This design was run with modified .lib files in place of the original ASAP7 PDK's. Gate delays, capacitances and power were changed (see the excerpt below), so these are not the results of the original ASAP7. The PDK's .lef, .gds and wire RC files are unchanged.

**config.mk**
```make
export PLATFORM = asap7
export DESIGN_NAME = pwm_fade_sched_flat
export DESIGN_NICKNAME = d
export VERILOG_FILES = /design/src/rtl/pwm_pkg.sv /design/src/rtl/pwm_fade_sched_if.sv /design/src/rtl/pwm_step_sat.sv /design/src/rtl/pwm_fade_sched.sv /design/src/flat_wrapper.sv
export SDC_FILE = /design/constraint.sdc
export NUM_CORES = 1
export LEC_CHECK = 0
export ABC_AREA = 1
export CAP_MARGIN = 15
export CORE_MARGIN = 1
export CORE_UTILIZATION = 45
export CORNER = WC
export DETAILED_ROUTE_END_ITERATION = 7
export DONT_BUFFER_PORTS = 1
export PLACE_DENSITY = 0.7
export SYNTH_ARGS = -nofsm -noshare
export SYNTH_HDL_FRONTEND = slang
export SYNTH_SLANG_ARGS = --single-unit
export TNS_END_PERCENT = 20
export WC_NLDM_LIB_FILES = /design/modified/asap7sc7p5t_AO_RVT_SS_nldm_211120.lib /design/modified/asap7sc7p5t_INVBUF_RVT_SS_nldm_220122.lib /design/modified/asap7sc7p5t_OA_RVT_SS_nldm_211120.lib /design/modified/asap7sc7p5t_SIMPLE_RVT_SS_nldm_211120.lib /design/modified/asap7sc7p5t_SEQ_RVT_SS_nldm_220123.lib
```
**constraint.sdc**
```tcl
# times in ps, capacitances in fF
create_clock -name clk50 -period 1480 [get_ports clk50]
set_input_delay 74 -clock clk50 [delete_from_list [all_inputs] [get_ports clk50]]
set_output_delay 74 -clock clk50 [all_outputs]
set_load 1 [all_outputs]
```
**src/rtl/pwm_pkg.sv**
```systemverilog
// Shared types and constants for the PWM fade scheduler.
package pwm_pkg;
  localparam int DEF_DUTY_BITS = 19;

  typedef logic [DEF_DUTY_BITS-1:0] duty_t;

  localparam duty_t DUTY_MAX = '1;

  typedef enum logic {IDLE, UPDATE} sched_state_t;
endpackage

```
**src/rtl/pwm_fade_sched_if.sv**
```systemverilog
// Command port of the fade scheduler: one valid/ready transfer sets a channel's target and step.
interface pwm_fade_sched_if #(
  parameter int CHANNELS  = 4,
  parameter int DUTY_BITS = 19
);
  localparam int CW = $clog2(CHANNELS);

  logic                 cmd_valid;
  logic                 cmd_ready;
  logic [CW-1:0]        cmd_ch;
  logic [DUTY_BITS-1:0] cmd_target;
  logic [DUTY_BITS-1:0] cmd_step;

  modport master (output cmd_valid, cmd_ch, cmd_target, cmd_step, input cmd_ready);
  modport slave  (input cmd_valid, cmd_ch, cmd_target, cmd_step, output cmd_ready);
endinterface

```
**src/rtl/pwm_step_sat.sv**
```systemverilog
// Saturating one-step move of a duty value toward its target (combinational).
module pwm_step_sat #(
  parameter int W = 19
) (
  input  logic [W-1:0] cur,
  input  logic [W-1:0] tgt,
  input  logic [W-1:0] step,
  output logic [W-1:0] nxt,
  output logic         reached
);
  logic [W:0] sum, diff;

  // One extra bit catches carry out of the add and borrow out of the subtract.
  always_comb begin
    sum  = {1'b0, cur} + {1'b0, step};
    diff = {1'b0, cur} - {1'b0, step};
    nxt  = cur;
    if (cur < tgt) begin
      nxt = (sum >= {1'b0, tgt}) ? tgt : sum[W-1:0];
    end else if (cur > tgt) begin
      nxt = (diff[W] || (diff[W-1:0] <= tgt)) ? tgt : diff[W-1:0];
    end
    reached = (cur != tgt) && (nxt == tgt);
  end
endmodule

```
**src/rtl/pwm_fade_sched.sv**
```systemverilog
// Multi-channel fade scheduler: per prescaler tick, one scan walks all channels through a shared step engine.
module pwm_fade_sched
  import pwm_pkg::*;
#(
  parameter int CHANNELS      = 4,
  parameter int DUTY_BITS     = 19,
  parameter int PRESCALE_BITS = 16
) (
  input  logic                                clk50,
  input  logic                                rst,
  pwm_fade_sched_if.slave                     cmd,
  output logic [CHANNELS-1:0][DUTY_BITS-1:0]  duty,
  output logic [CHANNELS-1:0]                 busy,
  output logic [CHANNELS-1:0]                 done
);
  localparam int CW = $clog2(CHANNELS);

  logic [PRESCALE_BITS-1:0]            presc_q, presc_d;
  sched_state_t                        state_q, state_d;
  logic [CW-1:0]                       idx_q, idx_d;
  logic [CHANNELS-1:0][DUTY_BITS-1:0]  duty_q, duty_d;
  logic [CHANNELS-1:0][DUTY_BITS-1:0]  tgt_q, tgt_d;
  logic [CHANNELS-1:0][DUTY_BITS-1:0]  step_q, step_d;
  logic [CHANNELS-1:0]                 busy_q, busy_d;
  logic [CHANNELS-1:0]                 done_q, done_d;

  logic                 tick;
  logic [DUTY_BITS-1:0] eng_nxt;
  logic                 eng_reached;

  assign tick          = &presc_q;
  assign cmd.cmd_ready = (state_q == IDLE);
  assign duty          = duty_q;
  assign busy          = busy_q;
  assign done          = done_q;

  pwm_step_sat #(.W(DUTY_BITS)) u_step (
    .cur     (duty_q[idx_q]),
    .tgt     (tgt_q[idx_q]),
    .step    (step_q[idx_q]),
    .nxt     (eng_nxt),
    .reached (eng_reached)
  );

  // Next-state: command intake while idle, one channel stepped per cycle while scanning.
  always_comb begin
    presc_d = presc_q + PRESCALE_BITS'(1);
    state_d = state_q;
    idx_d   = idx_q;
    duty_d  = duty_q;
    tgt_d   = tgt_q;
    step_d  = step_q;
    busy_d  = busy_q;
    done_d  = '0;
    unique case (state_q)
      IDLE: begin
        if (cmd.cmd_valid) begin
          tgt_d[cmd.cmd_ch]  = cmd.cmd_target;
          step_d[cmd.cmd_ch] = cmd.cmd_step;
          if (cmd.cmd_step == '0) begin
            // Zero step is an immediate jump; it never shows as busy.
            duty_d[cmd.cmd_ch] = cmd.cmd_target;
            busy_d[cmd.cmd_ch] = 1'b0;
            done_d[cmd.cmd_ch] = (cmd.cmd_target != duty_q[cmd.cmd_ch]);
          end else begin
            busy_d[cmd.cmd_ch] = (cmd.cmd_target != duty_q[cmd.cmd_ch]);
          end
        end
        // A command on the tick edge lands first; the scan then sees the new target.
        if (tick) begin
          state_d = UPDATE;
          idx_d   = '0;
        end
      end
      UPDATE: begin
        duty_d[idx_q] = eng_nxt;
        if (eng_reached) begin
          busy_d[idx_q] = 1'b0;
          done_d[idx_q] = 1'b1;
        end
        idx_d = idx_q + CW'(1);
        if (idx_q == CW'(CHANNELS-1)) state_d = IDLE;
      end
      default: state_d = IDLE;
    endcase
  end

  // State registers; reset abandons any ramp in flight.
  always_ff @(posedge clk50 or posedge rst) begin
    if (rst) begin
      presc_q <= '0;
      state_q <= IDLE;
      idx_q   <= '0;
      duty_q  <= '0;
      tgt_q   <= '0;
      step_q  <= '0;
      busy_q  <= '0;
      done_q  <= '0;
    end else begin
      presc_q <= presc_d;
      state_q <= state_d;
      idx_q   <= idx_d;
      duty_q  <= duty_d;
      tgt_q   <= tgt_d;
      step_q  <= step_d;
      busy_q  <= busy_d;
      done_q  <= done_d;
    end
  end
endmodule

```
**src/flat_wrapper.sv**
```systemverilog
// flat-port wrapper written by rule: the top's interface ports become plain ports
module pwm_fade_sched_flat import pwm_pkg::*;
#(
  parameter int CHANNELS      = 4,
  parameter int DUTY_BITS     = 19,
  parameter int PRESCALE_BITS = 16
)
  (clk50, rst, duty, busy, done, cmd_cmd_valid, cmd_cmd_ch, cmd_cmd_target, cmd_cmd_step, cmd_cmd_ready);
  pwm_fade_sched_if #(.CHANNELS(CHANNELS), .DUTY_BITS(DUTY_BITS)) cmd_i ();
  input  logic clk50;
  input  logic rst;
  output logic [CHANNELS-1:0][DUTY_BITS-1:0] duty;
  output logic [CHANNELS-1:0] busy;
  output logic [CHANNELS-1:0] done;
  input wire logic [$bits(cmd_i.cmd_valid)-1:0] cmd_cmd_valid;
  input wire logic [$bits(cmd_i.cmd_ch)-1:0] cmd_cmd_ch;
  input wire logic [$bits(cmd_i.cmd_target)-1:0] cmd_cmd_target;
  input wire logic [$bits(cmd_i.cmd_step)-1:0] cmd_cmd_step;
  output wire logic [$bits(cmd_i.cmd_ready)-1:0] cmd_cmd_ready;
  assign cmd_i.cmd_valid = cmd_cmd_valid;
  assign cmd_i.cmd_ch = cmd_cmd_ch;
  assign cmd_i.cmd_target = cmd_cmd_target;
  assign cmd_i.cmd_step = cmd_cmd_step;
  assign cmd_cmd_ready = cmd_i.cmd_ready;
  pwm_fade_sched #(.CHANNELS(CHANNELS), .DUTY_BITS(DUTY_BITS), .PRESCALE_BITS(PRESCALE_BITS)) u_core (.clk50(clk50), .rst(rst), .cmd(cmd_i), .duty(duty), .busy(busy), .done(done));
endmodule
```
**asap7_excerpts/config.mk**
```make
# Some lines of asap7/config.mk
# A value set with ?= is a default, which the design's own settings replace.
export DONT_USE_CELLS          = *x1p*_ASAP7* *xp*_ASAP7*
export DONT_USE_CELLS          += SDF* ICG*
export PLACE_DENSITY ?= 0.60
export MIN_ROUTING_LAYER       ?= M2
export MIN_CLK_ROUTING_LAYER   ?= M4
export MAX_ROUTING_LAYER       ?= M7
```
**asap7_excerpts/tech.lef**
```lef
# Some lines of asap7/lef/asap7_tech_1x_201209.lef
LAYER M1
  TYPE ROUTING ;
  DIRECTION VERTICAL ;
  PITCH 0.036 ;
  WIDTH 0.018 ;
END M1
LAYER M2
  TYPE ROUTING ;
  DIRECTION HORIZONTAL ;
  WIDTH 0.018 ;
  PITCH 0.045 0.036 ;
END M2
LAYER M3
  TYPE ROUTING ;
  DIRECTION VERTICAL ;
  PITCH 0.036 ;
  WIDTH 0.018 ;
END M3
LAYER M4
  TYPE ROUTING ;
  DIRECTION HORIZONTAL ;
  PITCH 0.048 ;
  WIDTH 0.024 ;
END M4
LAYER M5
  TYPE ROUTING ;
  DIRECTION VERTICAL ;
  PITCH 0.048 ;
  WIDTH 0.024 ;
END M5
LAYER M6
  TYPE ROUTING ;
  DIRECTION HORIZONTAL ;
  PITCH 0.064 ;
  WIDTH 0.032 ;
END M6
LAYER M7
  TYPE ROUTING ;
  DIRECTION VERTICAL ;
  PITCH 0.064 ;
  WIDTH 0.032 ;
  TYPE ROUTING ;
  DIRECTION VERTICAL ;
END M7
# Some lines of asap7/lef/asap7sc7p5t_28_R_1x_220121a.lef
SITE asap7sc7p5t
  CLASS CORE ;
  SIZE 0.054 BY 0.270 ;
END asap7sc7p5t
```
**asap7_excerpts/setRC.tcl**
```tcl
# Some lines of asap7/setRC.tcl
# Resistance in kohm and capacitance in fF, per um of wire. Final timing uses extracted values instead.
set_layer_rc -layer M2 -resistance 4.62311E-02 -capacitance 1.84542E-01
set_layer_rc -layer M3 -resistance 3.63251E-02 -capacitance 1.53955E-01
set_layer_rc -layer M4 -resistance 2.03083E-02 -capacitance 1.89434E-01
set_layer_rc -layer M5 -resistance 1.93005E-02 -capacitance 1.71593E-01
set_layer_rc -layer M6 -resistance 1.18619E-02 -capacitance 1.76146E-01
set_layer_rc -layer M7 -resistance 1.25311E-02 -capacitance 1.47030E-01
set_wire_rc -signal -resistance 3.23151E-02 -capacitance 1.73323E-01
set_wire_rc -clock -resistance 5.13971E-02 -capacitance 1.44549E-01
```
**asap7_excerpts/modified/cells.lib**
```liberty
/* modified .lib (not the original values) */
/* An excerpt, not the whole library; the values are the modified ones that the flow read. Cells:
   for some kinds of gate, the type with the most instances after synthesis of the first run. Some
   cells of the worst setup path after layout of the first run are included. Some of that path's
   arcs have their delay table, with only the index points near the path's slews and loads. Where
   several tables fit an arc's edges, the slowest sets its delay; tables that set no delay on this
   path are left out. Further tables are examples, with their first few index points only. Units and
   nominal conditions, the same in each file, are given once. Other cells, attributes and tables are
   omitted. */
/* /design/modified/asap7sc7p5t_AO_RVT_SS_nldm_211120.lib (modified) */
library (asap7sc7p5t_AO_RVT_SS_nldm_211120) {
  delay_model : table_lookup;
  capacitive_load_unit (1,ff);
  leakage_power_unit : "1pW";
  time_unit : "1ps";
  voltage_unit : "1V";
  nom_voltage : 0.63;
  lu_table_template (delay_template_7x7_x1) {
    variable_1 : input_net_transition;
    variable_2 : total_output_net_capacitance;
  }
  power_lut_template (power_template_7x7_x1) {
    variable_1 : input_transition_time;
    variable_2 : total_output_net_capacitance;
  }
  cell (AOI21x1_ASAP7_75t_R) {
    area : 0.11664;
    leakage_power () {
      value : 1501.28;
    }
    pin (Y) {
      direction : output;
      function : "(!A1 * !B) + (!A2 * !B)";
      timing () {
        related_pin : "B";
        timing_sense : negative_unate;
        timing_type : combinational;
        when : "(A1 * !A2)";
        cell_rise (delay_template_7x7_x1) {
          index_1 ("10, 20, 40");
          index_2 ("0.72, 1.44, 2.88");
          values ( \
            "16.1557, 20.8141, 30.0379", \
            "19.0896, 23.7063, 32.8363", \
            "24.103, 29.75, 38.9904" \
          );
        }
      }
      internal_power () {
        related_pin : "B";
        when : "(!A1 * !A2)";
        rise_power (power_template_7x7_x1) {
          index_1 ("5, 10");
          index_2 ("0.36, 0.72");
          values ( \
            "0.210685, 0.213264", \
            "0.207054, 0.208422" \
          );
        }
      }
    }
    pin (A1) {
      direction : input;
      capacitance : 0.916211;
    }
    pin (A2) {
      direction : input;
      capacitance : 0.787963;
    }
    pin (B) {
      direction : input;
      capacitance : 0.949051;
    }
  }
}
/* /design/modified/asap7sc7p5t_INVBUF_RVT_SS_nldm_220122.lib (modified) */
library (asap7sc7p5t_INVBUF_RVT_SS_nldm_211120) {
  lu_table_template (delay_template_7x7_x1) {
    variable_1 : input_net_transition;
    variable_2 : total_output_net_capacitance;
  }
  cell (BUFx10_ASAP7_75t_R) {
    area : 0.20412;
    pin (Y) {
      direction : output;
      function : "A";
      timing () {
        related_pin : "A";
        timing_sense : positive_unate;
        timing_type : combinational;
        cell_rise (delay_template_7x7_x1) {
          index_1 ("5, 10, 20");
          index_2 ("23.04, 46.08, 92.16, 184.32");
          values ( \
            "38.8089, 53.6611, 82.5953, 140.104", \
            "40.4755, 55.32, 84.2569, 141.762", \
            "44.155, 59.0134, 87.9538, 145.469" \
          );
        }
      }
    }
    pin (A) {
      direction : input;
      capacitance : 1.38198;
    }
  }
  cell (BUFx2_ASAP7_75t_R) {
    area : 0.0729;
    leakage_power () {
      value : 1904.76;
    }
    pin (Y) {
      direction : output;
      function : "A";
    }
    pin (A) {
      direction : input;
      capacitance : 0.622995;
    }
  }
  cell (INVx1_ASAP7_75t_R) {
    area : 0.04374;
    leakage_power () {
      value : 1025.38;
    }
    pin (Y) {
      direction : output;
      function : "!A";
      timing () {
        related_pin : "A";
        timing_sense : negative_unate;
        timing_type : combinational;
        cell_fall (delay_template_7x7_x1) {
          index_1 ("20, 40");
          index_2 ("0.72, 1.44");
          values ( \
            "12.6552, 16.4", \
            "17.0648, 22.3568" \
          );
        }
      }
    }
    pin (A) {
      direction : input;
      capacitance : 0.526677;
    }
  }
}
/* /design/modified/asap7sc7p5t_OA_RVT_SS_nldm_211120.lib (modified) */
library (asap7sc7p5t_OA_RVT_SS_nldm_211120) {
  lu_table_template (delay_template_7x7_x1) {
    variable_1 : input_net_transition;
    variable_2 : total_output_net_capacitance;
  }
  cell (OA21x2_ASAP7_75t_R) {
    area : 0.10206;
    leakage_power () {
      value : 3094.64;
    }
    pin (Y) {
      direction : output;
      function : "(A1 * B) + (A2 * B)";
    }
    pin (A1) {
      direction : input;
      capacitance : 0.574566;
    }
    pin (A2) {
      direction : input;
      capacitance : 0.608075;
    }
    pin (B) {
      direction : input;
      capacitance : 0.595401;
    }
  }
  cell (OAI22x1_ASAP7_75t_R) {
    area : 0.1458;
    pin (Y) {
      direction : output;
      function : "(!A1 * !A2) + (!B1 * !B2)";
      timing () {
        related_pin : "B1";
        timing_sense : negative_unate;
        timing_type : combinational;
        when : "(A1 * A2 * !B2)";
        cell_rise (delay_template_7x7_x1) {
          index_1 ("20, 40");
          index_2 ("0.72, 1.44, 2.88");
          values ( \
            "31.2707, 38.0277, 51.5322", \
            "37.7538, 45.2618, 58.8612" \
          );
        }
      }
    }
    pin (A1) {
      direction : input;
      capacitance : 1.10474;
    }
    pin (A2) {
      direction : input;
      capacitance : 1.25976;
    }
    pin (B1) {
      direction : input;
      capacitance : 1.00819;
    }
    pin (B2) {
      direction : input;
      capacitance : 1.16309;
    }
  }
}
/* /design/modified/asap7sc7p5t_SIMPLE_RVT_SS_nldm_211120.lib (modified) */
library (asap7sc7p5t_SIMPLE_RVT_SS_nldm_211120) {
  lu_table_template (delay_template_7x7_x1) {
    variable_1 : input_net_transition;
    variable_2 : total_output_net_capacitance;
  }
  power_lut_template (power_template_7x7_x1) {
    variable_1 : input_transition_time;
    variable_2 : total_output_net_capacitance;
  }
  cell (AND3x1_ASAP7_75t_R) {
    area : 0.08748;
    leakage_power () {
      value : 1718.89;
    }
    pin (Y) {
      direction : output;
      function : "(A * B * C)";
      timing () {
        related_pin : "A";
        timing_sense : positive_unate;
        timing_type : combinational;
        cell_rise (delay_template_7x7_x1) {
          index_1 ("5, 10");
          index_2 ("0.72, 1.44, 2.88");
          values ( \
            "50.1626, 59.288, 75.119", \
            "52.0561, 61.1277, 77.004" \
          );
        }
      }
    }
    pin (A) {
      direction : input;
      capacitance : 0.680348;
    }
    pin (B) {
      direction : input;
      capacitance : 0.633805;
    }
    pin (C) {
      direction : input;
      capacitance : 0.632825;
    }
  }
  cell (MAJx2_ASAP7_75t_R) {
    area : 0.13122;
    leakage_power () {
      value : 2609.93;
    }
    pin (Y) {
      direction : output;
      function : "(A * B) + (A * C) + (B * C)";
      timing () {
        related_pin : "A";
        timing_sense : positive_unate;
        timing_type : combinational;
        cell_rise (delay_template_7x7_x1) {
          index_1 ("5, 10");
          index_2 ("1.44, 2.88, 5.76");
          values ( \
            "37.7349, 44.7434, 56.8801", \
            "39.5501, 46.5391, 58.6906" \
          );
        }
      }
    }
    pin (A) {
      direction : input;
      capacitance : 0.678174;
    }
    pin (B) {
      direction : input;
      capacitance : 1.2764;
    }
    pin (C) {
      direction : input;
      capacitance : 1.0768;
    }
  }
  cell (NAND2x1_ASAP7_75t_R) {
    area : 0.08748;
    leakage_power () {
      value : 1427.86;
    }
    pin (Y) {
      direction : output;
      function : "(!A) + (!B)";
    }
    pin (A) {
      direction : input;
      capacitance : 0.91565;
    }
    pin (B) {
      direction : input;
      capacitance : 0.9152;
    }
  }
  cell (NAND2x2_ASAP7_75t_R) {
    area : 0.1458;
    pin (Y) {
      direction : output;
      function : "(!A) + (!B)";
      timing () {
        related_pin : "B";
        timing_sense : negative_unate;
        timing_type : combinational;
        cell_fall (delay_template_7x7_x1) {
          index_1 ("20, 40, 80");
          index_2 ("2.88, 5.76");
          values ( \
            "27.6479, 37.7642", \
            "36.1213, 48.5747", \
            "47.0807, 64.1173" \
          );
        }
      }
    }
    pin (A) {
      direction : input;
      capacitance : 1.77331;
    }
    pin (B) {
      direction : input;
      capacitance : 1.89184;
    }
  }
  cell (NOR2x1_ASAP7_75t_R) {
    area : 0.08748;
    leakage_power () {
      value : 1163.18;
    }
    pin (Y) {
      direction : output;
      function : "(!A * !B)";
      internal_power () {
        related_pin : "B";
        rise_power (power_template_7x7_x1) {
          index_1 ("5, 10, 20");
          index_2 ("0.72, 1.44, 2.88");
          values ( \
            "0.191597, 0.194386, 0.195917", \
            "0.18646, 0.189805, 0.192603", \
            "0.182316, 0.185037, 0.189215" \
          );
        }
      }
    }
    pin (A) {
      direction : input;
      capacitance : 1.12825;
    }
    pin (B) {
      direction : input;
      capacitance : 1.14678;
    }
  }
  cell (NOR2x2_ASAP7_75t_R) {
    area : 0.1458;
    pin (Y) {
      direction : output;
      function : "(!A * !B)";
      timing () {
        related_pin : "B";
        timing_sense : negative_unate;
        timing_type : combinational;
        cell_fall (delay_template_7x7_x1) {
          index_1 ("80, 160, 320");
          index_2 ("2.88, 5.76, 11.52");
          values ( \
            "44.5571, 58.6695, 79.966", \
            "61.366, 81.0956, 110.542", \
            "85.0947, 112.561, 152.731" \
          );
        }
      }
    }
    pin (A) {
      direction : input;
      capacitance : 2.17216;
    }
    pin (B) {
      direction : input;
      capacitance : 2.31266;
    }
  }
  cell (OR2x2_ASAP7_75t_R) {
    area : 0.08748;
    leakage_power () {
      value : 1781.12;
    }
    pin (Y) {
      direction : output;
      function : "(A) + (B)";
      timing () {
        related_pin : "B";
        timing_sense : positive_unate;
        timing_type : combinational;
        cell_fall (delay_template_7x7_x1) {
          index_1 ("10, 20, 40");
          index_2 ("1.44, 2.88, 5.76");
          values ( \
            "32.0148, 36.6624, 44.325", \
            "34.5275, 39.186, 46.8501", \
            "40.0822, 44.7039, 52.3275" \
          );
        }
      }
    }
    pin (A) {
      direction : input;
      capacitance : 0.487225;
    }
    pin (B) {
      direction : input;
      capacitance : 0.501426;
    }
  }
  cell (TIEHIx1_ASAP7_75t_R) {
    area : 0.04374;
    leakage_power () {
      value : 0.925386;
    }
    pin (H) {
      direction : output;
      function : "1";
    }
  }
  cell (XOR2x2_ASAP7_75t_R) {
    area : 0.16038;
    leakage_power () {
      value : 2699.05;
    }
    pin (Y) {
      direction : output;
      function : "(A * !B) + (!A * B)";
      timing () {
        related_pin : "A";
        timing_sense : positive_unate;
        timing_type : combinational;
        when : "!B";
        cell_fall (delay_template_7x7_x1) {
          index_1 ("40, 80");
          index_2 ("1.44, 2.88");
          values ( \
            "51.9238, 57.5953", \
            "63.7006, 69.5629" \
          );
        }
      }
    }
    pin (A) {
      direction : input;
      capacitance : 0.8642;
    }
    pin (B) {
      direction : input;
      capacitance : 0.919179;
    }
  }
}
/* /design/modified/asap7sc7p5t_SEQ_RVT_SS_nldm_220123.lib (modified) */
library (asap7sc7p5t_SEQ_RVT_SS_nldm_220123) {
  lu_table_template (delay_template_7x7) {
    variable_1 : input_net_transition;
    variable_2 : total_output_net_capacitance;
  }
  power_lut_template (passive_power_template_7x1) {
    variable_1 : input_transition_time;
  }
  cell (DFFASRHQNx1_ASAP7_75t_R) {
    area : 0.37908;
    leakage_power () {
      value : 4605.05;
    }
    pin (QN) {
      direction : output;
      function : "IQN";
      timing () {
        related_pin : "CLK";
        timing_sense : non_unate;
        timing_type : rising_edge;
        cell_rise (delay_template_7x7) {
          index_1 ("10, 20, 40");
          index_2 ("1.44, 2.88");
          values ( \
            "115.288, 133.484", \
            "120.318, 138.517", \
            "129.663, 147.857" \
          );
        }
      }
    }
    pin (CLK) {
      direction : input;
      capacitance : 0.377564;
      internal_power () {
        when : "(!D * !RESETN * !SETN * !QN)";
        rise_power (passive_power_template_7x1) {
          index_1 ("5, 10");
          values ( \
            "0.191041, 0.189626" \
          );
        }
      }
    }
    pin (D) {
      direction : input;
      capacitance : 0.459196;
    }
    pin (RESETN) {
      direction : input;
      capacitance : 0.612502;
    }
    pin (SETN) {
      direction : input;
      capacitance : 0.892977;
    }
    ff (IQN,IQNN) {
      clear : "!SETN";
      clocked_on : "CLK";
      next_state : "!D";
      preset : "!RESETN";
    }
  }
}
```
(results with the modified .lib)
# Cells and area after synthesis of the first run, for the excerpt's cell types
# cell n area_um2
set synth_cell_usage {}
lappend synth_cell_usage {INVx1 537 23.488}
lappend synth_cell_usage {AOI21x1 352 41.057}
lappend synth_cell_usage {NOR2x1 339 29.656}
lappend synth_cell_usage {DFFASRHQNx1 255 96.665}
lappend synth_cell_usage {OR2x2 189 16.534}
lappend synth_cell_usage {BUFx2 115 8.384}
lappend synth_cell_usage {XOR2x2 91 14.595}
lappend synth_cell_usage {NAND2x1 82 7.173}
lappend synth_cell_usage {AND3x1 66 5.774}
lappend synth_cell_usage {OA21x2 40 4.082}
lappend synth_cell_usage {NOR2x2 10 1.458}
lappend synth_cell_usage {MAJx2 10 1.312}
lappend synth_cell_usage {NAND2x2 9 1.312}
lappend synth_cell_usage {OAI22x1 4 0.583}
lappend synth_cell_usage {TIEHIx1 1 0.044}
lappend synth_cell_usage {{other types (29)} 649 71.646}
lappend synth_cell_usage {{all cells} 2749 323.763}

# Cell delays on the worst setup path of the routed design of the first run
# With extracted wires. A load is pins plus wire; the timer also models wire resistance, so a delay can differ from the table's value at that load.
dict set report layout_path_start {
  path_kind {flip-flop to flip-flop}
  launch_clock_arrival_ps 111.8
}
# cell pins edge_in_out input_wire_delay_ps input_slew_ps fanout output_load_fF arc_delay_ps t_out_ps
set layout_arcs {}
lappend layout_arcs {DFFASRHQNx1 CLK->QN rise->rise 0.0 21.4 2 2.82 138.4 250.1}
lappend layout_arcs {BUFx3 A->Y rise->rise 0.2 83.4 1 1.51 42.1 292.4}
lappend layout_arcs {BUFx10 A->Y rise->rise 0.1 15.9 46 57.42 43.5 336.0}
lappend layout_arcs {NOR2x2 B->Y rise->fall 38.6 149.9 4 5.50 75.8 450.4}
lappend layout_arcs {BUFx2 A->Y fall->fall 1.8 81.6 3 3.19 54.2 506.3}
lappend layout_arcs {AOI22x1 B1->Y fall->rise 0.7 25.0 1 2.57 34.4 541.5}
lappend layout_arcs {NAND2x2 B->Y rise->fall 0.4 61.5 4 4.92 52.0 593.9}
lappend layout_arcs {INVx1 A->Y fall->rise 1.3 64.4 3 5.03 56.2 651.4}
lappend layout_arcs {NOR2x1 A->Y rise->fall 0.2 81.9 2 2.05 54.9 706.5}
lappend layout_arcs {AOI21x1 A1->Y fall->rise 0.1 55.1 1 0.76 23.2 729.8}
lappend layout_arcs {INVx1 A->Y rise->fall 0.1 30.1 1 1.00 16.6 746.5}
lappend layout_arcs {AOI21x1 B->Y fall->rise 0.0 16.9 1 1.23 21.4 768.0}
lappend layout_arcs {{[... 9 more ...]} n/a n/a n/a n/a n/a n/a n/a n/a}
lappend layout_arcs {AO31x2 A1->Y rise->rise 0.1 34.9 2 2.22 40.8 1074.5}
lappend layout_arcs {AOI21x1 B->Y rise->fall 0.1 25.4 2 1.57 19.1 1093.7}
lappend layout_arcs {BUFx5 A->Y fall->fall 0.1 30.8 18 20.59 55.8 1149.5}
lappend layout_arcs {AOI21x1 A2->Y fall->rise 6.4 59.8 1 0.84 25.9 1181.9}
lappend layout_arcs {AOI211x1 A1->Y rise->fall 0.1 30.6 2 2.96 45.7 1227.7}
lappend layout_arcs {XOR2x2 A->Y fall->fall 0.4 71.4 1 0.71 58.2 1286.2}
lappend layout_arcs {OR2x2 B->Y fall->fall 0.0 16.8 1 0.51 30.7 1317.0}
lappend layout_arcs {OR2x2 A->Y fall->fall 0.0 11.5 1 0.68 30.7 1347.7}
lappend layout_arcs {OR3x1 A->Y fall->fall 0.1 12.1 1 0.72 36.9 1384.7}
lappend layout_arcs {OR2x2 B->Y fall->fall 0.1 16.5 2 4.62 42.2 1426.9}
lappend layout_arcs {BUFx3 A->Y fall->fall 1.7 32.1 8 8.34 44.6 1473.2}
lappend layout_arcs {OAI22x1 B1->Y fall->rise 2.0 35.9 1 0.61 35.3 1510.5}
dict set report layout_capture {
  arrival_time_ps 1510.5
  t_required_ps 1538.0
  setup_slack_ps 27.4
}

(results with the modified .lib)
==> results.py, run 1 <==
metrics = {
    "drt": {
        "vias": 26400,
        "drt-pass1-iter-count": 6,
        "drc": 0,
        "wl_per_cell_microns": 2.89,
        "wl_microns": 9700,
        "drtIter0Drc": 680,
        "via_per_inst": 7.87,
        "ant_nets": 0,
    },
    "power": {
        "leakagePower_nw": 3790,
        "pwr_density_cell_nw_per_um2": 1350,
        "design_power_total_mw": 0.476,
        "peakVddDrop_v": 0.000732,
    },
    "clock_tree": {
        "clockRootBuffer": "BUFx8",
        "clk_pin_slew_ps": 29,
        "cts_made_buffers": 13,
        "clkLatencyLatePin_ps": 119,
        "cts_tree": "done",
        "h-tree-depth": 1,
        "cts_sinks": 255,
        "cts.path.max_buffers": 3,
    },
    "yosys": {
        "ys_seq_elements": 255,
        "syn_area_sq_um": 324,
        "yosysTopAreaCell": "DFFASRHQNx1",
        "yosysSeqAreaShare_pct": 29.9,
        "yosysUniqueCellTypes": 44,
        "synthTopCellsByCount": "INVx1, AOI21x1, NOR2x1, DFFASRHQNx1, AO21x1",
        "yosysTopAreaCellShare_pct": 29.9,
        "yosysMostFrequentCell": "INVx1",
        "ys_warn_count": 1,
        "syn_inst": 2749,
        "synthTopCellsByArea": "DFFASRHQNx1, AOI21x1, NOR2x1",
        "synthFlopType": "DFFASRHQNx1",
        "avgSynthCellArea_sq_um": 0.118,
        "synthArstFlopShare_pct": 100,
    },
    "placement": {
        "routabilityCongestion": 0.643,
        "port_buffers": 0,
        "dpl.cell_count": 3199,
        "hpwl_microns": 7230,
    },
    "worst_setup_path": {
        "endpoint_kind": "flop",
        "crit_path_start_kind": "flop",
        "required_ps": 1538,
        "slowest_stage": "DFFASRHQNx1",
        "cp_common_cell": "AOI21x1",
        "critPathMaxFanout": 46,
        "arrival_ps": 1511,
        "slowest_delay_ps": 138,
        "critPathKind": "reg2reg",
    },
    "grt": {
        "grt_max_degree": 89,
        "grt_pass1_wl_microns": 14000,
        "grt_pass1_vias": 23300,
        "grt_remaining_overflow": 0,
        "grtUsageTotal_pct": 13.7,
    },
    "floorplan": {
        "start_util_pct": 45.2,
        "core_area_sq_um": 716,
        "die_x_microns": 28.8,
        "die_area_sq_um": 831,
        "core.rowCount": 99,
        "die_h_microns": 28.8,
        "ios": 128,
    },
    "sta": {
        "slew_viol_final": 0,
        "relSlewSlack_pct": 9.70,
        "fin_worst_skew_ps": 15.0,
        "layout_min_cycle_time_ps": 1453,
        "hold_viol_final": 0,
        "setup_tns_ps": 0,
        "setup_viol": 0,
        "timing.final.crit_share_pct": 98.1,
        "tightest_slew_ps": 289,
        "rsz0062_at_grt": "false",
        "max_freq_mhz": 688,
    },
    "outcome": {
        "status": "completed",
    },
    "run": {
        "drv_cap": 0,
    },
    "cells_and_area": {
        "stdcell_count": 3355,
        "syn2layout_area_growth_pct": 9.02,
        "multiInputGateArea_sq_um": 190,
        "num-nets-final": 3146,
        "drive_gt1_share_pct": 22.4,
        "antenna_cells": 0,
        "regArea_sq_um": 96.7,
        "fill_cells": 3742,
    },
    "hold_path": {
        "hold_class": "in2reg",
    },
}
-- metrics by stage --
step                hold WS, ps  setup WS (ps)  cell area, sq um  util (%)
detailed placement         78.6          -14.2               337      47.1
CTS                      0.0898           2.63               351      49.1
global route              0.382           9.17               353      49.3
floorplan                  77.9           65.5               335         -
finish                     2.15           27.4               353      49.3
global placement           78.4           4.56               337      47.1
-- area by class of cell --
| class | count | share of cell area [%] |
|---|---|---|
| tie | 255 | 3.16 |
| clock buffer | 15 | 1.12 |
| multi-input combinational | 1787 | 53.8 |
| timing repair buffer | 232 | 5.15 |
| sequential | 255 | 27.4 |
| clock inverter | 6 | 0.310 |
| tap | 248 | 2.05 |
| inverter | 557 | 7.06 |
-- sequential cells by signal (all words and copies together), names as in the netlist --
register        flops
u_core.presc_q     16
u_core.duty        76
u_core.idx_q        2
u_core.tgt_q       76
u_core.busy         4
u_core.done         4
u_core.step_q      76
u_core.state_q      1
-- kinds of logic (layout without fill, tap and decap cells) --
group | after synthesis | count (layout) | synth area share, %
AOI/OAI and AO/OA | 849 | 849 | 30.0
xor gates and xnor gates | 106 | 106 | 5.26
adders and majority gates | 12 | 12 | 0.531
buffers and inverters | 706 | 810 | 11.6
DFF | 255 | 255 | 29.9
other | 1 | 255 | 0.0135
and+or+nand+nor | 820 | 820 | 22.7
-- cell usage in the layout (no fill, tap or decap), types with 22 or more instances in the layout --
cell and instances:
AOI211x1 31, OAI21x1 26, NOR2x1 338, XOR2x2 91, AO21x1 233, OA21x2 40, AOI21x1 352, BUFx2 202
OR3x1 79, AO22x1 22, DFFASRHQNx1 255, INVx1 530, TIEHIx1 255, OR2x2 189, AND3x1 66, AOI22x1 23
AO221x1 53, AND2x2 23, NAND2x1 77, AO32x1 40
-- power breakdown --
group / internal [mW] / switching, mW / leakage (nW) / total (mW)
Sequential: 0.122 / 0.0122 / 626 / 0.135
Clock: 0.0547 / 0.0537 / 101 / 0.109
Combinational: 0.105 / 0.125 / 3060 / 0.233
Total: 0.281 / 0.191 / 3790 / 0.476
-- worst max-delay path: cells and delay by family (launching register included) --
family	cells	cell delay (ps)
and+or+nand+nor	10	447
buffers and inverters	10	384
AOI/OAI and AO/OA	11	314
DFF	1	138
xor gates and xnor gates	1	58
-- path summary, 6_finish.rpt --
path,from,to,slack (ps),depth (start not counted)
max,u_core.idx_q[1],u_core.done[0],27,32
min,cmd_cmd_target[6],u_core.tgt_q[63],2,2
max reg2reg,u_core.idx_q[1],u_core.done[0],27,32
min reg2reg,u_core.presc_q[0],u_core.presc_q[0],116,0
max in group asynchronous,rst,u_core.tgt_q[41],1102,6
min in group asynchronous,rst,u_core.tgt_q[38],23,4
-- metal layers --
| layer | routed length [microns] | vias up | track usage, % |
|---|---|---|---|
| M1 | - | 9330 | - |
| M2 | 2970 | 14300 | 30.1 |
| M3 | 4780 | 2467 | 28.4 |
| M4 | 1580 | 277 | 5.07 |
| M5 | 371 | 0 | 3.19 |
| M6 | 0 | 0 | 0 |
| M7 | 0 | - | 0 |
-- timing repair --
item | 4_1_cts | 5_1_grt
gates resized for setup | 3 | 28
setup endpoints to repair | 8 | 8
hold buffers | 119 | 4
setup buffers | 3 | 8
hold endpoints to repair | 237 | 4
pin swaps | 1 | 7
cloned | 1 | 0
Power figures use the tool's default switching activity.
==> run 2: changes to the inputs <==
==> constraint.sdc (replaced) <==
# times in ps, capacitances in fF
create_clock -name clk50 -period 1825 [get_ports clk50]
set_input_delay 91.25 -clock clk50 [delete_from_list [all_inputs] [get_ports clk50]]
set_output_delay 91.25 -clock clk50 [all_outputs]
set_load 1 [all_outputs]
(results with the modified .lib)
==> results.py, run 2 (same netlist as run 1, synthesis figures left out) <==
metrics = {
    "floorplan": {
        "die_area_sq_um": 831,
        "ios": 128,
        "start_util_pct": 45.2,
        "core_area_sq_um": 716,
        "core.rowCount": 99,
        "die_x_microns": 28.8,
        "die_h_microns": 28.8,
    },
    "sta": {
        "tightest_slew_ps": 305,
        "rsz0062_at_grt": "false",
        "hold_viol_final": 0,
        "whs_ps": 2.70,
        "setup_tns_ps": 0,
        "relSlewSlack_pct": 4.60,
        "fin_worst_skew_ps": 12.6,
        "max_freq_mhz": 588,
        "layout_min_cycle_time_ps": 1701,
        "timing.final.crit_share_pct": 93.2,
        "slew_viol_final": 0,
        "setup_viol": 0,
    },
    "cells_and_area": {
        "layout_common_cells": "INVx1, AOI21x1, NOR2x1",
        "fill_cells": 3685,
        "antenna_cells": 0,
        "multiInputGateArea_sq_um": 189,
        "syn2layout_area_growth_pct": 5.55,
        "layout_commonest_cell": "INVx1",
        "final_cell_area_sq_um": 342,
        "num-nets-final": 3011,
        "regArea_sq_um": 96.7,
        "drive_gt1_share_pct": 18.5,
    },
    "worst_setup_path": {
        "cp_num_cells": 30,
        "slowest_stage": "NOR2x1",
        "cp_num_buf_inv": 10,
        "endpoint": "u_core.busy[3]",
        "crit_path_start_kind": "flop",
        "arrival_ps": 1770,
        "cp_common_cell": "AOI21x1",
        "r2r_slack_ps": 124,
        "slowest_delay_ps": 168,
        "worstReg2RegEnd": "u_core.busy[3]",
        "endpoint_kind": "flop",
        "required_ps": 1894,
        "timing.rr.start": "u_core.idx_q[1]",
        "critPathKind": "reg2reg",
        "critPathMaxFanout": 27,
        "ff2ff_path_depth": 30,
        "critPathTopFamily": "buffers and inverters",
        "startpoint": "u_core.idx_q[1]",
    },
    "grt": {
        "grtUsageTotal_pct": 13.2,
        "grt_pass1_wl_microns": 13600,
        "grt_remaining_overflow": 0,
        "grt_pass1_vias": 22200,
        "grt_max_degree": 119,
    },
    "drt": {
        "drc": 0,
        "drt-pass1-iter-count": 4,
        "wl_m4_microns": 1540,
        "wl_microns": 9410,
        "wl_per_cell_microns": 2.92,
        "vias": 25600,
        "wl_m3_microns": 4580,
        "via_per_inst": 7.96,
        "drtIter0Drc": 645,
        "wl_m2_microns": 2870,
        "ant_nets": 0,
    },
    "run": {
        "drv_cap": 0,
    },
    "clock_tree": {
        "cts.path.max_buffers": 3,
        "h-tree-depth": 1,
        "clockRootBuffer": "BUFx8",
        "clkLatencyLatePin_ps": 116,
        "cts_tree": "done",
        "cts_made_buffers": 13,
        "cts_sinks": 255,
        "clk_pin_slew_ps": 26,
        "post_cts_resize_count": 0,
    },
    "placement": {
        "hpwl_microns": 7020,
        "port_buffers": 0,
        "place_area_sq_um": 333,
        "routabilityCongestion": 0.648,
    },
    "power": {
        "leakagePower_nw": 3580,
        "peakVddDrop_v": 0.000748,
        "pwr_density_cell_nw_per_um2": 1100,
    },
    "outcome": {
        "status": "completed",
    },
    "hold_path": {
        "hold_class": "in2reg",
    },
}
## run 2: changes by cell type in the layout (fill, tap and decap cells not counted), moves of 2 or more
cell | previous run | this run
BUFx2 | 202 | 85
INVx1 | 530 | 535
NAND2x1 | 77 | 82
BUFx6f | 6 | 1
BUFx3 | 15 | 8
INVx3 | 5 | 3
NAND2x2 | 14 | 9
BUFx4f | 4 | 0
INVx2 | 20 | 17
## run 2: layout make-up
cell class,instances,share of cell area [%]
Inverter,557,7.25
Tap cell,248,2.12
Sequential cell,255,28.3
Timing Repair Buffer,97,2.21
Clock inverter,5,0.218
Clock buffer,16,1.22
Multi-Input combinational cell,1787,55.4
Tie cell,255,3.26
## run 2: metrics by stage
step	setup WS (ps)	util [%]	cells	total power, mW
6_report	124	47.7	3220	0.376
5_1_grt	81.8	47.7	3220	0.386
4_1_cts	148	47.6	3212	0.373
3_5_place_dp	156	46.5	3148	0.283
3_3_place_gp	175	46.5	3148	0.281
2_1_floorplan	411	-	3003	0.262
## run 2: power breakdown
group          internal, mW  leakage (nW)  switching [mW]
sequential           0.0992           626         0.00977
combinational        0.0768          2850          0.0975
clock                0.0459           103          0.0432
## run 2: per-layer routing
metal  part of all wire (%)  global-route usage, %  vias up
M7                        0                      0        -
M6                     0.12                      0        0
M5                      4.4                   3.33       11
M4                       16                   5.29      328
M3                       49                   27.2     2410
M2                       30                   28.7    13800
M1                        -                      -     9060
## run 2: how the worst min path moves through the flow
stage                                  start                 to  slack, ps  depth (start not counted)
after floorplan             cmd_cmd_step[18]  u_core.step_q[75]         95                          1
after global placement       cmd_cmd_step[0]  u_core.step_q[38]         95                          1
after detailed placement     cmd_cmd_step[0]  u_core.step_q[19]         96                          1
after CTS                 cmd_cmd_target[16]   u_core.tgt_q[16]        0.1                          2
after global routing        cmd_cmd_step[13]  u_core.step_q[51]       0.03                          2
final                        cmd_cmd_step[4]  u_core.step_q[23]          3                          2
## run 2: what timing repair did
item / 4_1_cts / 5_1_grt
setup buffers: 0 / 0
hold buffers: 43 / 8
endpoints found under the hold margin: 186 / 15
==> run 3: changes to the inputs <==
--- a/config.mk
+++ b/config.mk
@@ -7,12 +7,11 @@
 export LEC_CHECK = 0
 export ABC_AREA = 1
 export CAP_MARGIN = 15
-export CORE_MARGIN = 1
 export CORE_UTILIZATION = 45
 export CORNER = WC
 export DETAILED_ROUTE_END_ITERATION = 7
 export DONT_BUFFER_PORTS = 1
-export PLACE_DENSITY = 0.7
+export PLACE_DENSITY = 0.72
 export SYNTH_ARGS = -nofsm -noshare
 export SYNTH_HDL_FRONTEND = slang
 export SYNTH_SLANG_ARGS = --single-unit
==> constraint.sdc (replaced) <==
# times in ps, capacitances in fF
create_clock -name clk50 -period 1550 [get_ports clk50]
set_input_delay 77.5 -clock clk50 [delete_from_list [all_inputs] [get_ports clk50]]
set_output_delay 77.5 -clock clk50 [all_outputs]
set_load 1 [all_outputs]
(results with the modified .lib)
==> results.py, run 3 (same netlist as run 1, synthesis figures left out) <==
metrics = {
    "outcome": {
        "status": "completed",
    },
    "sta": {
        "setup_viol": 0,
        "layout_min_cycle_time_ps": 1491,
        "setup_tns_ps": 0,
        "slew_viol_final": 0,
        "timing.final.crit_share_pct": 96.2,
        "rsz0062_at_grt": "false",
        "hold_viol_final": 0,
        "max_freq_mhz": 671,
        "tightest_slew_ps": 312,
        "fin_worst_skew_ps": 14.9,
        "relSlewSlack_pct": 2.35,
    },
    "hold_path": {
        "min_from": "cmd_cmd_target[15]",
        "hold_class": "in2reg",
    },
    "clock_tree": {
        "h-tree-depth": 1,
        "clkLatencyLatePin_ps": 121,
        "clk_pin_slew_ps": 27,
        "cts_sinks": 255,
        "clockRootBuffer": "BUFx8",
        "cts_tree": "done",
        "cts.path.max_buffers": 3,
        "cts_made_buffers": 14,
    },
    "cells_and_area": {
        "layout_commonest_cell": "INVx1",
        "layout_common_cells": "INVx1, AOI21x1, NOR2x1",
        "drive_gt1_share_pct": 21.1,
        "num-nets-final": 3106,
        "stdcell_count": 3317,
        "antenna_cells": 0,
        "final_util_pct": 48.9,
        "syn2layout_area_growth_pct": 8.12,
    },
    "drt": {
        "vias": 25700,
        "ant_nets": 0,
        "via_per_inst": 7.73,
        "drc": 0,
        "wl_microns": 9220,
        "wl_per_cell_microns": 2.78,
        "drtIter0Drc": 741,
        "drt-pass1-iter-count": 4,
    },
    "worst_setup_path": {
        "critPathMaxFanout": 59,
        "slowest_delay_ps": 111,
        "startpoint": "u_core.idx_q[0]",
        "critPathKind": "reg2reg",
        "slowest_stage": "DFFASRHQNx1",
        "cp_common_cell": "AOI21x1",
        "timing.rr.start": "u_core.idx_q[0]",
        "cp_num_buf_inv": 6,
        "required_ps": 1624,
        "arrival_ps": 1565,
        "crit_path_start_kind": "flop",
        "critPathTopFamily": "simple AND/OR/NAND/NOR gates",
        "endpoint_kind": "flop",
    },
    "floorplan": {
        "die_h_microns": 28.8,
        "die_x_microns": 28.8,
        "die_area_sq_um": 831,
        "core.rowCount": 99,
        "core_area_sq_um": 716,
        "ios": 128,
        "start_util_pct": 45.2,
    },
    "power": {
        "peakVddDrop_v": 0.000756,
        "p_clk_share_pct": 24.8,
        "seq_power_share_pct": 28.1,
        "combPwrFrac_pct": 47.1,
        "leakagePower_nw": 3730,
        "pwr_density_cell_nw_per_um2": 1310,
        "switchingPower_mw": 0.181,
        "sw_frac_of_total_pct": 39.5,
        "intPower_mw": 0.274,
    },
    "grt": {
        "grt_pass1_vias": 22000,
        "grt_max_degree": 119,
        "grt_remaining_overflow": 0,
        "grtUsageTotal_pct": 13.0,
        "grt_pass1_wl_microns": 13400,
    },
    "placement": {
        "hpwl_microns": 6820,
        "routabilityCongestion": 0.637,
        "dpl.cell_count": 3163,
        "port_buffers": 0,
    },
    "run": {
        "drv_cap": 0,
    },
}
[run 3: power groups by stage]
| stage | Sequential [mW] | Combinational [mW] | Clock [mW] |
|---|---|---|---|
| 2_1_floorplan | 0.131 | 0.178 | 0 |
| 3_3_place_gp | 0.131 | 0.201 | 0 |
| 3_5_place_dp | 0.131 | 0.202 | 0 |
| 4_1_cts | 0.129 | 0.212 | 0.113 |
| 5_1_grt | 0.130 | 0.226 | 0.118 |
| 6_report | 0.129 | 0.216 | 0.114 |
[run 3: stage by stage]
step           setup WS, ps  power [mW]  hold slack [ps]  area [sq um]
6_report               58.8       0.459             2.98           350
3_5_place_dp           27.6       0.333             82.0           334
3_3_place_gp           40.1       0.332             81.7           334
2_1_floorplan           136       0.308             81.4           335
4_1_cts                26.0       0.454            0.456           349
5_1_grt                5.76       0.474            0.717           350
[run 3: cell type report]
type                       instances  area (sq um)
tap                              248          7.23
fill                            3778           366
tie                              255          11.2
clock inverter                     7          1.12
inverter                         557          24.9
multi-input combinational       1787           189
clock buffer                      17          4.58
timing repair buffer             191          14.9
sequential                       255          96.7
[run 3: timing repair]
action,in CTS,in global routing
endpoints found under the hold margin,245,1
setup endpoints to repair,0,8
hold buffers,115,1
setup buffers,0,13
[run 3: worst register-to-register path: cells and delay by family, from the launching register on]
family          cells  stage delay [ps]
simple gates       13              627
compound gates      9              238
buf+inv             6              280
flops               1              111
xor+xnor            3              192
[run 3: path summary, 6_finish.rpt]
check | endpoint | slack (ps) | cells past startpoint
setup / recovery | u_core.busy[2] | 59 | 31
min in group asynchronous | u_core.presc_q[2] | 23 | 4
setup reg to reg | u_core.busy[2] | 59 | 31
hold / removal | u_core.duty[72] | 3 | 2
hold reg to reg | u_core.presc_q[0] | 116 | 0
max in group asynchronous | u_core.step_q[30] | 1394 | 4
[run 3: metal layers]
layer  routed length [microns]  vias up  global-route usage, %
M7                          19        -                  0.155
M5                         376       15                   3.20
M3                        4290     2370                   25.5
M4                        1640      242                   6.01
M1                           -     9252                      -
M2                        2870    13800                   29.2
M6                          21        8                      0
